==> src/rtl/seg_scan_driver_if.sv <==
// Display-side bundle for seg_scan_driver: BCD digits, load and blink in;
// registered segment and digit-enable lines out.
interface seg_scan_driver_if #(
   parameter int DIGITS = 3
);
   logic [4*DIGITS-1:0] digits_bcd;
   logic                load;
   logic                blink;
   logic [6:0]          seg;
   logic [DIGITS-1:0]   an;

   modport master (
      output digits_bcd, load, blink,
      input  seg, an
   );

   modport slave (
      input  digits_bcd, load, blink,
      output seg, an
   );
endinterface

==> src/rtl/seg_scan_driver.sv <==
// Time-multiplexed DIGITS-digit 7-segment driver with BCD shadow and blink.
// Optional leading-zero blanking: define SEG_LEADING_ZERO_BLANK_EN.
module seg_scan_driver #(
   parameter int DIGITS    = 3,
   parameter int SCAN_DIV  = 1000,
   parameter int BLINK_DIV = 64
) (
   input logic         clk,
   input logic         reset,
   seg_scan_driver_if.slave bus
);
   localparam int PW = $clog2(SCAN_DIV);
   localparam int IW = (DIGITS > 1) ? $clog2(DIGITS) : 1;
   localparam int BW = $clog2(BLINK_DIV + 1);

   typedef enum logic {PH_VISIBLE, PH_DARK} phase_t;

   logic [PW-1:0]       pre;
   logic [IW-1:0]       idx;
   logic [4*DIGITS-1:0] shadow;
   logic [BW-1:0]       bcnt;
   phase_t              phase;

   logic                pre_wrap;
   logic                scan_done;
   logic [3:0]          cur_digit;
   logic [6:0]          cur_seg;
   logic                blank_lz;
   logic [DIGITS-1:0]   onehot;

   always_comb begin
      pre_wrap  = (pre == PW'(SCAN_DIV - 1));
      scan_done = pre_wrap && (idx == IW'(DIGITS - 1));
      cur_digit = '0;
      onehot    = '0;
      for (int unsigned i = 0; i < DIGITS; i++) begin
         if (idx == IW'(i)) begin
            cur_digit = shadow[4*i +: 4];
         end
         onehot[i] = (idx == IW'(i));
      end
   end

   always_comb begin
      blank_lz = 1'b0;
`ifdef SEG_LEADING_ZERO_BLANK_EN
      // Blank when this digit and all above it are zero; digit 0 always shown.
      blank_lz = (idx != '0);
      for (int unsigned i = 0; i < DIGITS; i++) begin
         if ((IW'(i) >= idx) && (shadow[4*i +: 4] != 4'd0)) begin
            blank_lz = 1'b0;
         end
      end
`endif
   end

   always_comb begin
      case (cur_digit)
         4'd0:    cur_seg = 7'h3F;
         4'd1:    cur_seg = 7'h06;
         4'd2:    cur_seg = 7'h5B;
         4'd3:    cur_seg = 7'h4F;
         4'd4:    cur_seg = 7'h66;
         4'd5:    cur_seg = 7'h6D;
         4'd6:    cur_seg = 7'h7D;
         4'd7:    cur_seg = 7'h07;
         4'd8:    cur_seg = 7'h7F;
         4'd9:    cur_seg = 7'h6F;
         default: cur_seg = 7'h00;
      endcase
      if (blank_lz) begin
         cur_seg = 7'h00;
      end
   end

   always_ff @(posedge clk) begin
      if (reset) begin
         pre     <= '0;
         idx     <= '0;
         shadow  <= '0;
         bcnt    <= '0;
         phase   <= PH_VISIBLE;
         bus.seg <= '0;
         bus.an  <= '0;
      end else begin
         if (bus.load) begin
            shadow <= bus.digits_bcd;
         end

         if (pre_wrap) begin
            pre <= '0;
            idx <= (idx == IW'(DIGITS - 1)) ? '0 : idx + IW'(1);
         end else begin
            pre <= pre + PW'(1);
         end

         if (!bus.blink) begin
            bcnt  <= '0;
            phase <= PH_VISIBLE;
         end else if (scan_done) begin
            if (bcnt == BW'(BLINK_DIV - 1)) begin
               bcnt  <= '0;
               phase <= (phase == PH_DARK) ? PH_VISIBLE : PH_DARK;
            end else begin
               bcnt <= bcnt + BW'(1);
            end
         end

         // Live blink input gates the output so dropping blink shows at once.
         if (bus.blink && (phase == PH_DARK)) begin
            bus.seg <= '0;
            bus.an  <= '0;
         end else begin
            bus.seg <= cur_seg;
            bus.an  <= onehot;
         end
      end
   end
endmodule

==> src/flat_wrapper.sv <==
// flat-port wrapper written by rule: the top's interface ports become plain ports
module seg_scan_driver_flat 
#(
   parameter int DIGITS    = 3,
   parameter int SCAN_DIV  = 1000,
   parameter int BLINK_DIV = 64
)
  (clk, reset, bus_digits_bcd, bus_load, bus_blink, bus_seg, bus_an);
  seg_scan_driver_if #(.DIGITS(DIGITS)) bus_i ();
  input logic clk;
  input logic reset;
  input wire logic [$bits(bus_i.digits_bcd)-1:0] bus_digits_bcd;
  input wire logic [$bits(bus_i.load)-1:0] bus_load;
  input wire logic [$bits(bus_i.blink)-1:0] bus_blink;
  output wire logic [$bits(bus_i.seg)-1:0] bus_seg;
  output wire logic [$bits(bus_i.an)-1:0] bus_an;
  assign bus_i.digits_bcd = bus_digits_bcd;
  assign bus_i.load = bus_load;
  assign bus_i.blink = bus_blink;
  assign bus_seg = bus_i.seg;
  assign bus_an = bus_i.an;
  seg_scan_driver #(.DIGITS(DIGITS), .SCAN_DIV(SCAN_DIV), .BLINK_DIV(BLINK_DIV)) u_core (.clk(clk), .reset(reset), .bus(bus_i));
endmodule
==> config.mk <==
export PLATFORM = ihp-sg13g2
export DESIGN_NAME = seg_scan_driver_flat
export DESIGN_NICKNAME = d
export VERILOG_FILES = /design/src/rtl/seg_scan_driver_if.sv /design/src/rtl/seg_scan_driver.sv /design/src/flat_wrapper.sv
export SDC_FILE = /design/constraint.sdc
export NUM_CORES = 1
export LEC_CHECK = 0
export ABC_AREA = 0
export BUFFER_PORTS_ARGS = -buffer_cell sg13g2_buf_2
export CORE_MARGIN = 24
export CORE_UTILIZATION = 40
export DETAILED_ROUTE_END_ITERATION = 8
export PLACE_DENSITY_LB_ADDON = 0.25
export SLEW_MARGIN = 25
export SYNTH_ARGS = -nofsm -noshare
export SYNTH_HDL_FRONTEND = slang
export SYNTH_SLANG_ARGS = --single-unit
==> constraint.sdc <==
create_clock -name clk -period 1.3 [get_ports clk]
set_input_delay 0.325 -clock clk [delete_from_list [all_inputs] [get_ports clk]]
set_output_delay 0.325 -clock clk [all_outputs]
set_load 0.02 [all_outputs]
# Word-level counts from Yosys, hierarchy flattened
# Memories as Yosys holds them, arrays and structs flattened. A register that Yosys moved wholly into a read port is not among the register bits.
# Cells that the tools add are included.
word_totals:
  ff_bits: 35
  mem_bits_ro: 112
  input_bits: 16
  memories: 1
  elab_cells: 28
  out_inout_bits: 10
classes:
  eq_ne: 4
  n_addsub: 3
  reduce_logical: 7
  bitwise_logic: 1
  mux: 6
memory_table:
  columns: ["memory", "depth", "word_bits", "rd", "rd_clocked_by_memory_dff", "wr", "line", "source"]
  rows:
  - ["(no name shown)", 16, 7, 1, 1, 0, "seg_scan_driver.sv:58", "case (cur_digit)"]
ops:
  columns: ["op", "n"]
  rows:
  - ["4-bit two-way mux", 3]
  - ["10-bit by 1-bit adder with 10-bit output, second input constant", 1]
  - ["10-bit == test, second input constant", 1]
  - ["7-bit by 1-bit adder with 7-bit output, second input constant", 1]
  - ["7-bit by 6-bit == test with 1-bit output, second input constant", 1]
  - ["7-bit two-way mux", 1]
  - ["2-bit OR reduction", 3]
  - ["2-bit by 1-bit adder with 2-bit output, second input constant", 1]
  - ["2-bit by 1-bit == test with 1-bit output, second input constant", 1]
  - ["2-bit == test, second input constant", 1]
  - ["1-bit logical AND", 2]
  - ["2-bit logical NOT", 1]
  - ["2-bit two-way mux", 1]
  - ["2-bit AND reduction", 1]
  - ["1-bit two-way mux", 1]
  - ["1-bit inverter", 1]

# Depth between registers and ports, before layout
# Gate-level depths: netlist of the first run.
depth:
  word_depth: 4
  mapped_depth: 7
  ltp_nobuf: 5

# Least setup slack after synthesis of the first run
# Ideal clock, no wire load.
synth_path:
  kind: "register -> register"
  start: "register u_core.pre[5]"
  end: "register u_core.phase"
  path_slack_ns: 0.145
  path_stages_with_launch: 6
  period_less_slack_ns: 1.155
  setup_time_ns: 0.122
  arrival_ns: 1.033
  required_time_ns: 1.178
  path_buffers: 0
  cell_sequence: "dfrbpq_1 nand4_1 nor4_2 nand2_2 nor3_2 mux2_1"
synth_between:
  elab_chain_len: 3
synth_lines:
  columns: ["item", "line", "source"]
  rows:
  - ["start: declaration", "seg_scan_driver.sv:18", "logic [PW-1:0] pre;"]
  - ["start signal: assignment", "seg_scan_driver.sv:94", "pre <= pre + PW'(1);"]
  - ["10-bit == test", "seg_scan_driver.sv:32", "pre_wrap = (pre == PW'(SCAN_DIV - 1));"]
  - ["1-bit logical AND", "seg_scan_driver.sv:33", "scan_done = pre_wrap && (idx == IW'(DIGITS - 1));"]
  - ["2-bit AND reduction (no line)", null, null]
  - ["end signal: assignment", "seg_scan_driver.sv:103", "phase <= (phase == PH_DARK) ? PH_VISIBLE : PH_DARK;"]
  - ["end: declaration", "seg_scan_driver.sv:22", "phase_t phase;"]
# Every way passes these cells.
# A chain may end at the register's enable or synchronous reset.

# Final worst setup path of the first run
layout_path:
  start: "register u_core.idx[0]"
  end: "register u_core.bus.seg[5] (netlist name)"
layout_between:
  elab_chain_len: 4
  elab_cells_between_ends: 6
  cone_classes: "2 x eq/ne; 3 x mux; 1 x reduce/logical"
layout_lines:
  columns: ["item", "line", "source"]
  rows:
  - ["start: declaration", "seg_scan_driver.sv:19", "logic [IW-1:0] idx;"]
  - ["start signal: assignment", "seg_scan_driver.sv:92", "idx <= (idx == IW'(DIGITS - 1)) ? '0 : idx + IW'(1);"]
  - ["2-bit logical NOT", "seg_scan_driver.sv:37", "if (idx == IW'(i)) begin"]
  - ["4-bit two-way mux (2 in series)", "seg_scan_driver.sv:37", null]
  - ["4-bit two-way mux (*)", "seg_scan_driver.sv:37", null]
# Every way passes the cells marked *; elsewhere a longest branch is shown, timed or not.

==> results.md, run 1 <==
* Post-Syn Area at 3642 sq um
* Worst Setup Path Type: flip-flop to flip-flop
* Metal4 wire len at 23 microns
* WL Metal2 at 2905 microns
* Fin area at 4433 sq um
* CP Capture Type: flip-flop
* Power Density at 569.8 nW/um^2
* Fill count at 518
* F_max at 808.4 MHz
* Tap Cells at 0
* Buffers on Ports at 25
* HPWL Detailed at 4340 microns
* Ant. Diodes at 0
* HP Class: input pin to flip-flop
* Power Total at 2526 uW
* Post-synthesis cell type count at 31
* Fin. max-slew vios at 0
* Crit path max-delay cell type: dfrbpq_1
* Max_cap viols at 0
* WL final at 5604 microns
* RSZ-0062 raised after global routing: no
* Initial antenna violation count at 0
* Height of the die at 143.4 microns
* Worst-skew pair later-pin latency at 0.23 ns
* Proportion of layout cells with a drive suffix above 1 at 15.54%
* Vias in the first global route at 1597
* Power Internal at 2132 uW
* Worst path max stage delay at 0.29 ns
* Clock transition at path regs at 0.04 ns
* Residual DRC at 0
* Seq pwr share at 71.6%
* Min Hold Slack at 0.2695 ns
* Nets@finish at 308
* Core Box Area at 8622 sq um
* Actual transition at the worst max-transition pin at 0.2468 ns
* Setup TNS at 0 ns
* Area grow syn2layout at 21.72%
* Outcome: finished, final reports clean
* Final setup violation count at 0
* Worst Path Max Fanout at 8
* Hold buffer count at cts at 0
* Via count at 1492
* CTS tree: done
* Die ar. at 20570 sq um
* CTS root buffer: buf_4
* WL Metal3 at 2675 microns
* Area after DPL at 4200 sq um
* Period utilisation layout at 95.16%
* Largest net degree at the start of global routing at 9
* Number of buffers created by CTS at 9
* Initial Util at 42.23%
* Sw Share at 15.60%
* Placer Congestion at 0.5059
* Max-fanout violation count at 0
* First-pass GRT wire length at 8920 microns
* Critical Path AT at 1.34 ns
* Initial drt markers at 49
* Gate Count Post-Synth at 203
* Combinational power share at 6.2%
* Die W at 143.4 microns
* Critical-path cell list: mux2_1, a22oi_1, buf_2, nand2b_1, a21oi_1, nor2b_1
* Min Clock Period, post-route at 1.237 ns
* Clk pwr share at 22.2%
* Sequential area share after synthesis at 56.51%
* Max VDD drop at 6411 uV
* Grt total ovfl at 0
* CTS H-tree depth at 3
* DR vias/cell at 5.041
* Row Count at 24
* GR Util All Layers at 3.980%
* Clock skew at 0.004889 ns
* Number of iterations in the first detailed-routing pass at 4
* WL/cell at 18.93 microns
* Slew HR at 90.16%
* Type of origin of the critical path: flip-flop
* CTS Buffer Depth at 2
* Worst Path Required at 1.41 ns
* Yosys reg bits at 42
* Post-layout util at 51.41%
* Syn avg cell area at 17.94 sq um
* Yosys warning count at 1
* Final Hold Viols at 0
* Net Switching at 394.0 uW
* Post-DRT Antenna Nets at 0
* IO Pins at 26
* Clock sink total at 42
* P_leak at 0.2744 uW
worst max-delay path, delay by kind of cell (launching register included):
kind            cells  cell delay [ns]
compound gates      2             0.29
flops               1             0.29
mux                 1             0.21
buf+inv             1             0.16
simple gates        2             0.16
cells in the final DEF, fill, tap and decap left out, types with 2 or more instances in the layout:
cell type	synthesis	routed
a22oi_1	5	5
xnor2_1	4	4
nand2_2	1	2
nand3_1	7	7
buf_4	0	9
nand2_1	20	19
buf_2	6	29
nor2_1	22	22
nand2b_1	17	17
nor4_2	2	2
buf_1	5	18
inv_1	4	10
and3_1	2	2
a21oi_1	20	20
o21ai_1	5	5
nand4_1	3	3
xor2_1	12	12
and2_1	4	4
a21o_1	2	2
dfrbpq_1	42	42
nor3_1	4	4
tiehi	1	42
mux2_1	6	6
Yosys cell counts:
library cell  count  share of area (%)
nor2_1           22                4.4
buf_1             5                1.0
a21o_1            2               0.70
mux2_1            6                3.0
nor4_1            1               0.30
nor2b_1           1               0.25
dfrbpq_1         42                 57
inv_1             4               0.60
xor2_1           12                4.8
nand2_2           1               0.30
or2_1             1               0.25
or2_2             1               0.30
tiehi             1               0.20
nand4_1           3               0.90
and3_1            2               0.70
o21ai_1           5                1.2
a22oi_1           5                1.5
nand2_1          20                4.0
or3_1             1               0.35
and2_1            4                1.0
nor3_2            1               0.45
nor4_2            2                1.2
nor2b_2           1               0.35
nand3b_1          1               0.35
buf_2             6                1.5
nand2b_1         17                4.2
a21oi_1          20                5.0
and4_1            1               0.40
nand3_1           7                1.7
xnor2_1           4                1.6
nor3_1            4                1.0
per-layer routing:
metal   part of all wire, %  GRT usage [%]
Metal2                   52          9.487
Metal3                   48          6.734
Metal4                 0.41              0
Metal5                    0              0
power groups by stage:
stage | Combinational (uW) | Clock (uW) | Sequential [uW]
floorplan | 87.9 | 0 | 1840
global placement | 149 | 0 | 1830
detailed placement | 151 | 0 | 1830
CTS | 156 | 589 | 1810
global route | 176 | 637 | 1810
finish | 156 | 561 | 1810
registers in the layout (all words and copies together) (netlist names):
| signal | cells |
|---|---|
| u_core.shadow | 12 |
| u_core.bus.an | 3 |
| u_core.phase | 1 |
| u_core.pre | 10 |
| u_core.idx | 2 |
| u_core.bus.seg | 7 |
| u_core.bcnt | 7 |
final timing paths:
kind / slack, ns / from / end / cells after the start
worst max register to register: 0.06 / u_core.idx[0]$_SDFFE_PP0P_ / u_core.bus.seg[5]$_SDFF_PP0_ / 6
worst min register to register: 0.30 / u_core.bcnt[6]$_SDFFE_PP0P_ / u_core.bcnt[6]$_SDFFE_PP0P_ / 2
worst min-delay path: 0.27 / bus_digits_bcd[0] / u_core.shadow[0]$_SDFFE_PP0P_ / 3
worst max-delay path: 0.06 / u_core.idx[0]$_SDFFE_PP0P_ / u_core.bus.seg[5]$_SDFF_PP0_ / 6
what timing repair did:
action	in CTS	in global routing
resized for setup	0	1
setup buffers	2	4
endpoints found under the setup margin	4	18
pin swaps	1	3
per-stage QoR:
| stage | instances | setup slack [ns] |
|---|---|---|
| floorplan | 244 | 0.1453 |
| global placement | 275 | 0.06101 |
| detailed placement | 275 | -0.02927 |
| CTS | 292 | 0.02308 |
| global route | 296 | 0.003278 |
| finish | 296 | 0.06296 |
logic make-up after synthesis:
family	synth area share (%)
simple gates	22.42
other cells	0.1993
buf+inv	3.089
flops	56.51
mux	2.990
xor+xnor	6.378
compound gates	8.416
final cells by class:
cell class              instances  area, sq um  area share, %
multi-input cells             145         1468          33.12
clock inverters                 6        32.66         0.7368
repair buffers                 48        417.3          9.415
tie cells                      42        304.8          6.877
inverters                       4        21.77         0.4912
flip-flops and latches         42         2058          46.42
clock buffers                   9        130.6          2.947
No activity file was read; power rests on OpenSTA's default activity.
==> run 2, diff against run 1 <==
REMOVE_ABC_BUFFERS = 1   (was default)
==> results.md, run 2 (same netlist as run 1, synthesis figures left out) <==
* Reg2Reg Capture Point: u_core.bus.seg[1]$_SDFF_PP0_
* Grt total ovfl at 0 (unchanged)
* R2R depth at 6 (unchanged)
* Max_cap viols at 0 (unchanged)
* Post-route non-filler standard cell count at 291 (-1.7%)
* Actual transition at the worst max-transition pin at 0.2777 ns (+0.03091 ns)
* Initial Util at 42.23% (unchanged)
* Max-fanout violation count at 0 (unchanged)
* Power Total at 2514 uW (-0.47%)
* CTS tree: done
* Area occupied by multi-input gates at 1468 sq um (unchanged)
* Most frequent cells in the layout: 42 x dfrbpq_1, 42 x tiehi, 27 x buf_2, 22 x nor2_1, 20 x a21oi_1
* First-pass GRT wire length at 8503 microns (-4.7%)
* Outcome: finished, final reports clean
* Die W at 143.4 microns (unchanged)
* Core Box Area at 8622 sq um (unchanged)
* End of the critical path: u_core.bus.seg[1]$_SDFF_PP0_
* Critical Path AT at 1.31 ns (-0.03 ns)
* Placed insts at 273 (-0.73%)
* Tap Cells at 0 (unchanged)
* Area grow syn2layout at 20.18%
* Power Density at 574.4 nW/um^2 (+0.81%)
* WL final at 5286 microns (-5.7%)
* Ant. Diodes at 0 (unchanged)
* Final setup violation count at 0 (unchanged)
* Row Count at 24 (unchanged)
* Largest register FFs at 12 (unchanged)
* Vias in the first global route at 1486 (-7.0%)
* Nets@finish at 303 (-1.6%)
* Die ar. at 20570 sq um (unchanged)
* Setup TNS at 0 ns (unchanged)
* Largest net degree at the start of global routing at 9 (unchanged)
* Number of iterations in the first detailed-routing pass at 4 (unchanged)
* Worst Path Max Fanout at 7 (-1)
* Sequential cell area at 2058 sq um (unchanged)
* Worst-skew pair later-pin latency at 0.23 ns (about the same)
* Via count at 1427 (-4.4%)
* HP Class: input pin to flip-flop
* Initial drt markers at 53 (+8.2%)
* IO Pins at 26 (unchanged)
* Largest register by flop count: u_core.shadow
* Final Hold Viols at 0 (unchanged)
* R2R setup slack at 0.09 ns (+0.03 ns)
* Clock transition at path regs at 0.04 ns (about the same)
* CTS Buffer Depth at 2 (unchanged)
* Min Clock Period, post-route at 1.209 ns (-0.02780 ns)
* CP Capture Type: flip-flop
* Clock sink total at 42 (unchanged)
* Critical hold path startpoint: bus_digits_bcd[11]
* Proportion of layout cells with a drive suffix above 1 at 14.78% (-0.76 points)
* GR Util All Layers at 3.730% (-0.25 points)
* Post-layout util at 50.76% (-0.65 points)
* Residual DRC at 0 (unchanged)
* P_leak at 0.2772 uW (+0.99%)
* Setup crit start: u_core.idx[0]$_SDFFE_PP0P_
* Slew HR at 88.92% (-1.2 points)
* Worst Path Required at 1.40 ns (about the same)
* Placer Congestion at 0.4705 (-7.0%)
* WL/cell at 18.16 microns (-4.1%)
* Biggest registers after layout: u_core.shadow (12), u_core.pre (10)
* Fill count at 522 (+0.77%)
* Worst Setup Path Type: flip-flop to flip-flop
* Buffers on Ports at 25 (unchanged)
* CTS H-tree depth at 3 (unchanged)
* F_max at 827.0 MHz (+2.3%)
* Height of the die at 143.4 microns (unchanged)
* Max VDD drop at 5188 uV (-19%)
* Post-DRT Antenna Nets at 0 (unchanged)
* DR vias/cell at 4.904 (-2.7%)
* Number of buffers created by CTS at 9 (unchanged)
* HPWL Detailed at 4059 microns (-6.5%)
* Type of origin of the critical path: flip-flop
* Fin. max-slew vios at 0 (unchanged)
* CTS root buffer: buf_4
* Initial antenna violation count at 0 (unchanged)
* Period utilisation layout at 93.02% (-2.1 points)
* Crit Reg-Reg Startpoint: u_core.idx[0]$_SDFFE_PP0P_
* Clock skew at 0.003385 ns (-0.001504 ns)
[run 2: changes by cell type in the layout (fill, tap and decap cells not counted)]
cell	delta
buf_2	-2
buf_8	-1
buf_1	-2
[run 2: repair_timing]
| action | in CTS | in global routing |
|---|---|---|
| hold buffers | 0 | 0 |
| setup buffers | 0 | 3 |
| endpoints found under the setup margin | 0 | 7 |
| gates resized for setup | 0 | 1 |
[run 2: how the worst min path moves through the flow]
stage	to	cells after the start
4_1_cts	u_core.shadow[11]$_SDFFE_PP0P_	3
2_1_floorplan	u_core.bcnt[6]$_SDFFE_PP0P_	2
3_5_place_dp	u_core.bcnt[6]$_SDFFE_PP0P_	2
6_report	u_core.shadow[11]$_SDFFE_PP0P_	3
3_3_place_gp	u_core.bcnt[6]$_SDFFE_PP0P_	2
5_1_grt	u_core.shadow[11]$_SDFFE_PP0P_	3
[run 2: metrics by stage]
step                cell area (sq um)  hold WS [ns]  worst slack, ns
global placement                 4186        0.2952           0.1049
detailed placement               4186        0.2914          0.04302
floorplan                        3848        0.2701           0.1108
finish                           4376        0.2660          0.09076
global route                     4376        0.2484        -0.007557
CTS                              4349        0.2570          0.02643
[run 2: layer usage]
metal / vias to the layer above / wire [microns] / GRT usage (%)
Metal1: 837 / - / -
Metal4: 0 / 17 / 0
Metal5: - / 0 / 0
Metal2: 586 / 2859 / 8.845
Metal3: 4 / 2409 / 6.349
[run 2: report_power, final]
part | internal (uW) | switching, uW
clock | 268 | 288
combinational | 64.7 | 84.6
sequential | 1790 | 14.0
[run 2: worst max-delay path: stages, from the launching register on]
cell and delay, ns:
dfrbpq_1 0.27, mux2_1 0.20, a22oi_1 0.23, buf_1 0.18, o21ai_1 0.06, or2_1 0.10, o21ai_1 0.04
[run 2: layout make-up]
type	count	share of cell area [%]
clock buffers	9	2.985
flip-flops and latches	42	47.01
inverters	4	0.4975
clock inverters	6	0.7463
repair buffers	43	8.250
multi-input cells	145	33.54
tie cells	42	6.965
==> run 3, diff against run 2 <==
CAP_MARGIN = 20   (was default)
PLACE_DENSITY_LB_ADDON = default   (was 0.25)
==> results.md, run 3 (same netlist as run 1, synthesis figures left out) <==
* Largest register FFs at 12 (unchanged)
* Largest net degree at the start of global routing at 9 (unchanged)
* Largest register by flop count: u_core.shadow
* HP Class: input pin to flip-flop
* Worst Path Required at 1.40 ns (about the same)
* CTS tree: done
* Residual DRC at 0 (unchanged)
* Most frequent cells in the layout: 42 x dfrbpq_1, 42 x tiehi, 26 x buf_2, 22 x nor2_1, 20 x a21oi_1
* WL Metal2 at 3086 microns (+7.9%)
* Initial Util at 42.23% (unchanged)
* Vias in the first global route at 1540 (+3.6%)
* Post-DRT Antenna Nets at 0 (unchanged)
* Max_cap viols at 0 (unchanged)
* Initial drt markers at 150 (+180%)
* Metal4 wire len at 56 microns (+230%)
* R2R depth at 6 (unchanged)
* Max VDD drop at 3668 uV (-29%)
* Clock sink total at 42 (unchanged)
* Number of iterations in the first detailed-routing pass at 4 (unchanged)
* Slew HR at 89.68% (+0.76 points)
* Setup TNS at 0 ns (unchanged)
* Hold path cells at 3 (unchanged)
* WL/cell at 18.68 microns (+2.9%)
* Min Hold Slack at 0.2673 ns (+0.001276 ns)
* Clock skew at 0.003372 ns (-0.00001353 ns)
* Ant. Diodes at 0 (unchanged)
* Number of buffers created by CTS at 9 (unchanged)
* DR vias/cell at 5.151 (+5.0%)
* R2R setup slack at 0.11 ns (+0.02 ns)
* RSZ-0062 raised after global routing: no
* Fin. max-slew vios at 0 (unchanged)
* GR Util All Layers at 3.930% (+0.20 points)
* CP Capture Type: flip-flop
* CTS root buffer: buf_4
* Period utilisation layout at 91.86% (-1.2 points)
* Clock transition at path regs at 0.04 ns (about the same)
* Final setup violation count at 0 (unchanged)
* Initial antenna violation count at 0 (unchanged)
* First-pass GRT wire length at 8863 microns (+4.2%)
* CTS H-tree depth at 3 (unchanged)
* Die W at 143.4 microns (unchanged)
* Hold buffer count at cts at 0 (unchanged)
* Biggest registers after layout: u_core.shadow (12), u_core.pre (10)
* Height of the die at 143.4 microns (unchanged)
* Fill count at 512 (-1.9%)
* Worst Setup Path Type: flip-flop to flip-flop
* Proportion of layout cells with a drive suffix above 1 at 14.73% (-0.051 points)
* Via count at 1504 (+5.4%)
* Min Clock Period, post-route at 1.194 ns (-0.01500 ns)
* Worst-skew pair later-pin latency at 0.23 ns (about the same)
* P_leak at 0.2789 uW (+0.64%)
* F_max at 837.4 MHz (+1.3%)
* Worst Path Max Fanout at 7 (unchanged)
* Area grow syn2layout at 20.78%
* Final Hold Viols at 0 (unchanged)
* IO Pins at 26 (unchanged)
* Row Count at 24 (unchanged)
* Type of origin of the critical path: flip-flop
* Worst Hold Path EP: u_core.shadow[2]$_SDFFE_PP0P_
* Max-fanout violation count at 0 (unchanged)
* HPWL Detailed at 4087 microns (+0.69%)
* Core Box Area at 8622 sq um (unchanged)
* Crit Reg-Reg Startpoint: u_core.idx[0]$_SDFFE_PP0P_
* Outcome: finished, final reports clean
* Actual transition at the worst max-transition pin at 0.2587 ns (-0.01904 ns)
* Reg2Reg Capture Point: u_core.bus.seg[1]$_SDFF_PP0_
* Buffers on Ports at 25 (unchanged)
* WL Metal3 at 2312 microns (-4.0%)
* Nets@finish at 304 (+0.33%)
* Placer Congestion at 0.4594 (-2.4%)
* CTS Buffer Depth at 2 (unchanged)
* Grt total ovfl at 0 (unchanged)
* WL final at 5456 microns (+3.2%)
* Die ar. at 20570 sq um (unchanged)
* Critical hold path startpoint: bus_digits_bcd[2]
* Power Density at 574.3 nW/um^2 (about the same)
* Critical Path AT at 1.29 ns (-0.02 ns)
* Tap Cells at 0 (unchanged)
run 3: per-stage QoR:
step	total power, uW	instances	setup WS, ns	util (%)	area, sq um
6_report	2526	292	0.1058	51.01	4398
5_1_grt	2641	292	0.002951	51.01	4398
4_1_cts	2549	290	0.03647	50.59	4362
3_5_place_dp	1980	275	0.05079	48.70	4199
3_3_place_gp	1979	275	0.09220	48.70	4199
2_1_floorplan	1914	233	0.1108	-	3848
run 3: metal layers:
layer / GRT usage, % / vias to the layer above / part of all wire, %
Metal4: 0 / 0 / 1.0
Metal1: - / 845 / -
Metal2: 9.991 / 646 / 57
Metal5: 0 / - / 0
Metal3: 6.173 / 13 / 42
run 3: how the worst max path moves through the flow:
stage	startpoint	end	slack, ns
4_1_cts	u_core.idx[0]$_SDFFE_PP0P_	u_core.bus.seg[5]$_SDFF_PP0_	0.04
6_report	u_core.idx[0]$_SDFFE_PP0P_	u_core.bus.seg[1]$_SDFF_PP0_	0.11
2_1_floorplan	u_core.idx[0]$_SDFFE_PP0P_	u_core.bus.seg[3]$_SDFF_PP0_	0.11
5_1_grt	u_core.idx[0]$_SDFFE_PP0P_	u_core.bus.seg[3]$_SDFF_PP0_	0.003
3_5_place_dp	u_core.idx[0]$_SDFFE_PP0P_	u_core.bus.seg[5]$_SDFF_PP0_	0.05
3_3_place_gp	u_core.idx[0]$_SDFFE_PP0P_	u_core.bus.seg[5]$_SDFF_PP0_	0.09
run 3: report_power, final:
part           internal (uW)  switching, uW
clock network            268            295
logic                   68.4           86.7
registers               1790           13.8
run 3: final cells by class:
class / instances / area (sq um) / area share [%]
clock buffer: 9 / 130.6 / 2.970
inverter: 4 / 21.77 / 0.4950
timing repair buffer: 44 / 382.8 / 8.705
tie: 42 / 304.8 / 6.931
clock inverter: 6 / 32.66 / 0.7426
sequential: 42 / 2058 / 46.78
multi-input combinational: 145 / 1468 / 33.37
run 3: critical path, cell delays in order (launching register included):
cell and delay, ns:
dfrbpq_1 0.28, mux2_1 0.20, a22oi_1 0.22, buf_1 0.15, o21ai_1 0.06, or2_1 0.10, o21ai_1 0.04
run 3: repair_timing:
action | in CTS | in global routing
setup endpoints to repair | 0 | 7
setup buffers | 0 | 2
gates resized for setup | 0 | 1
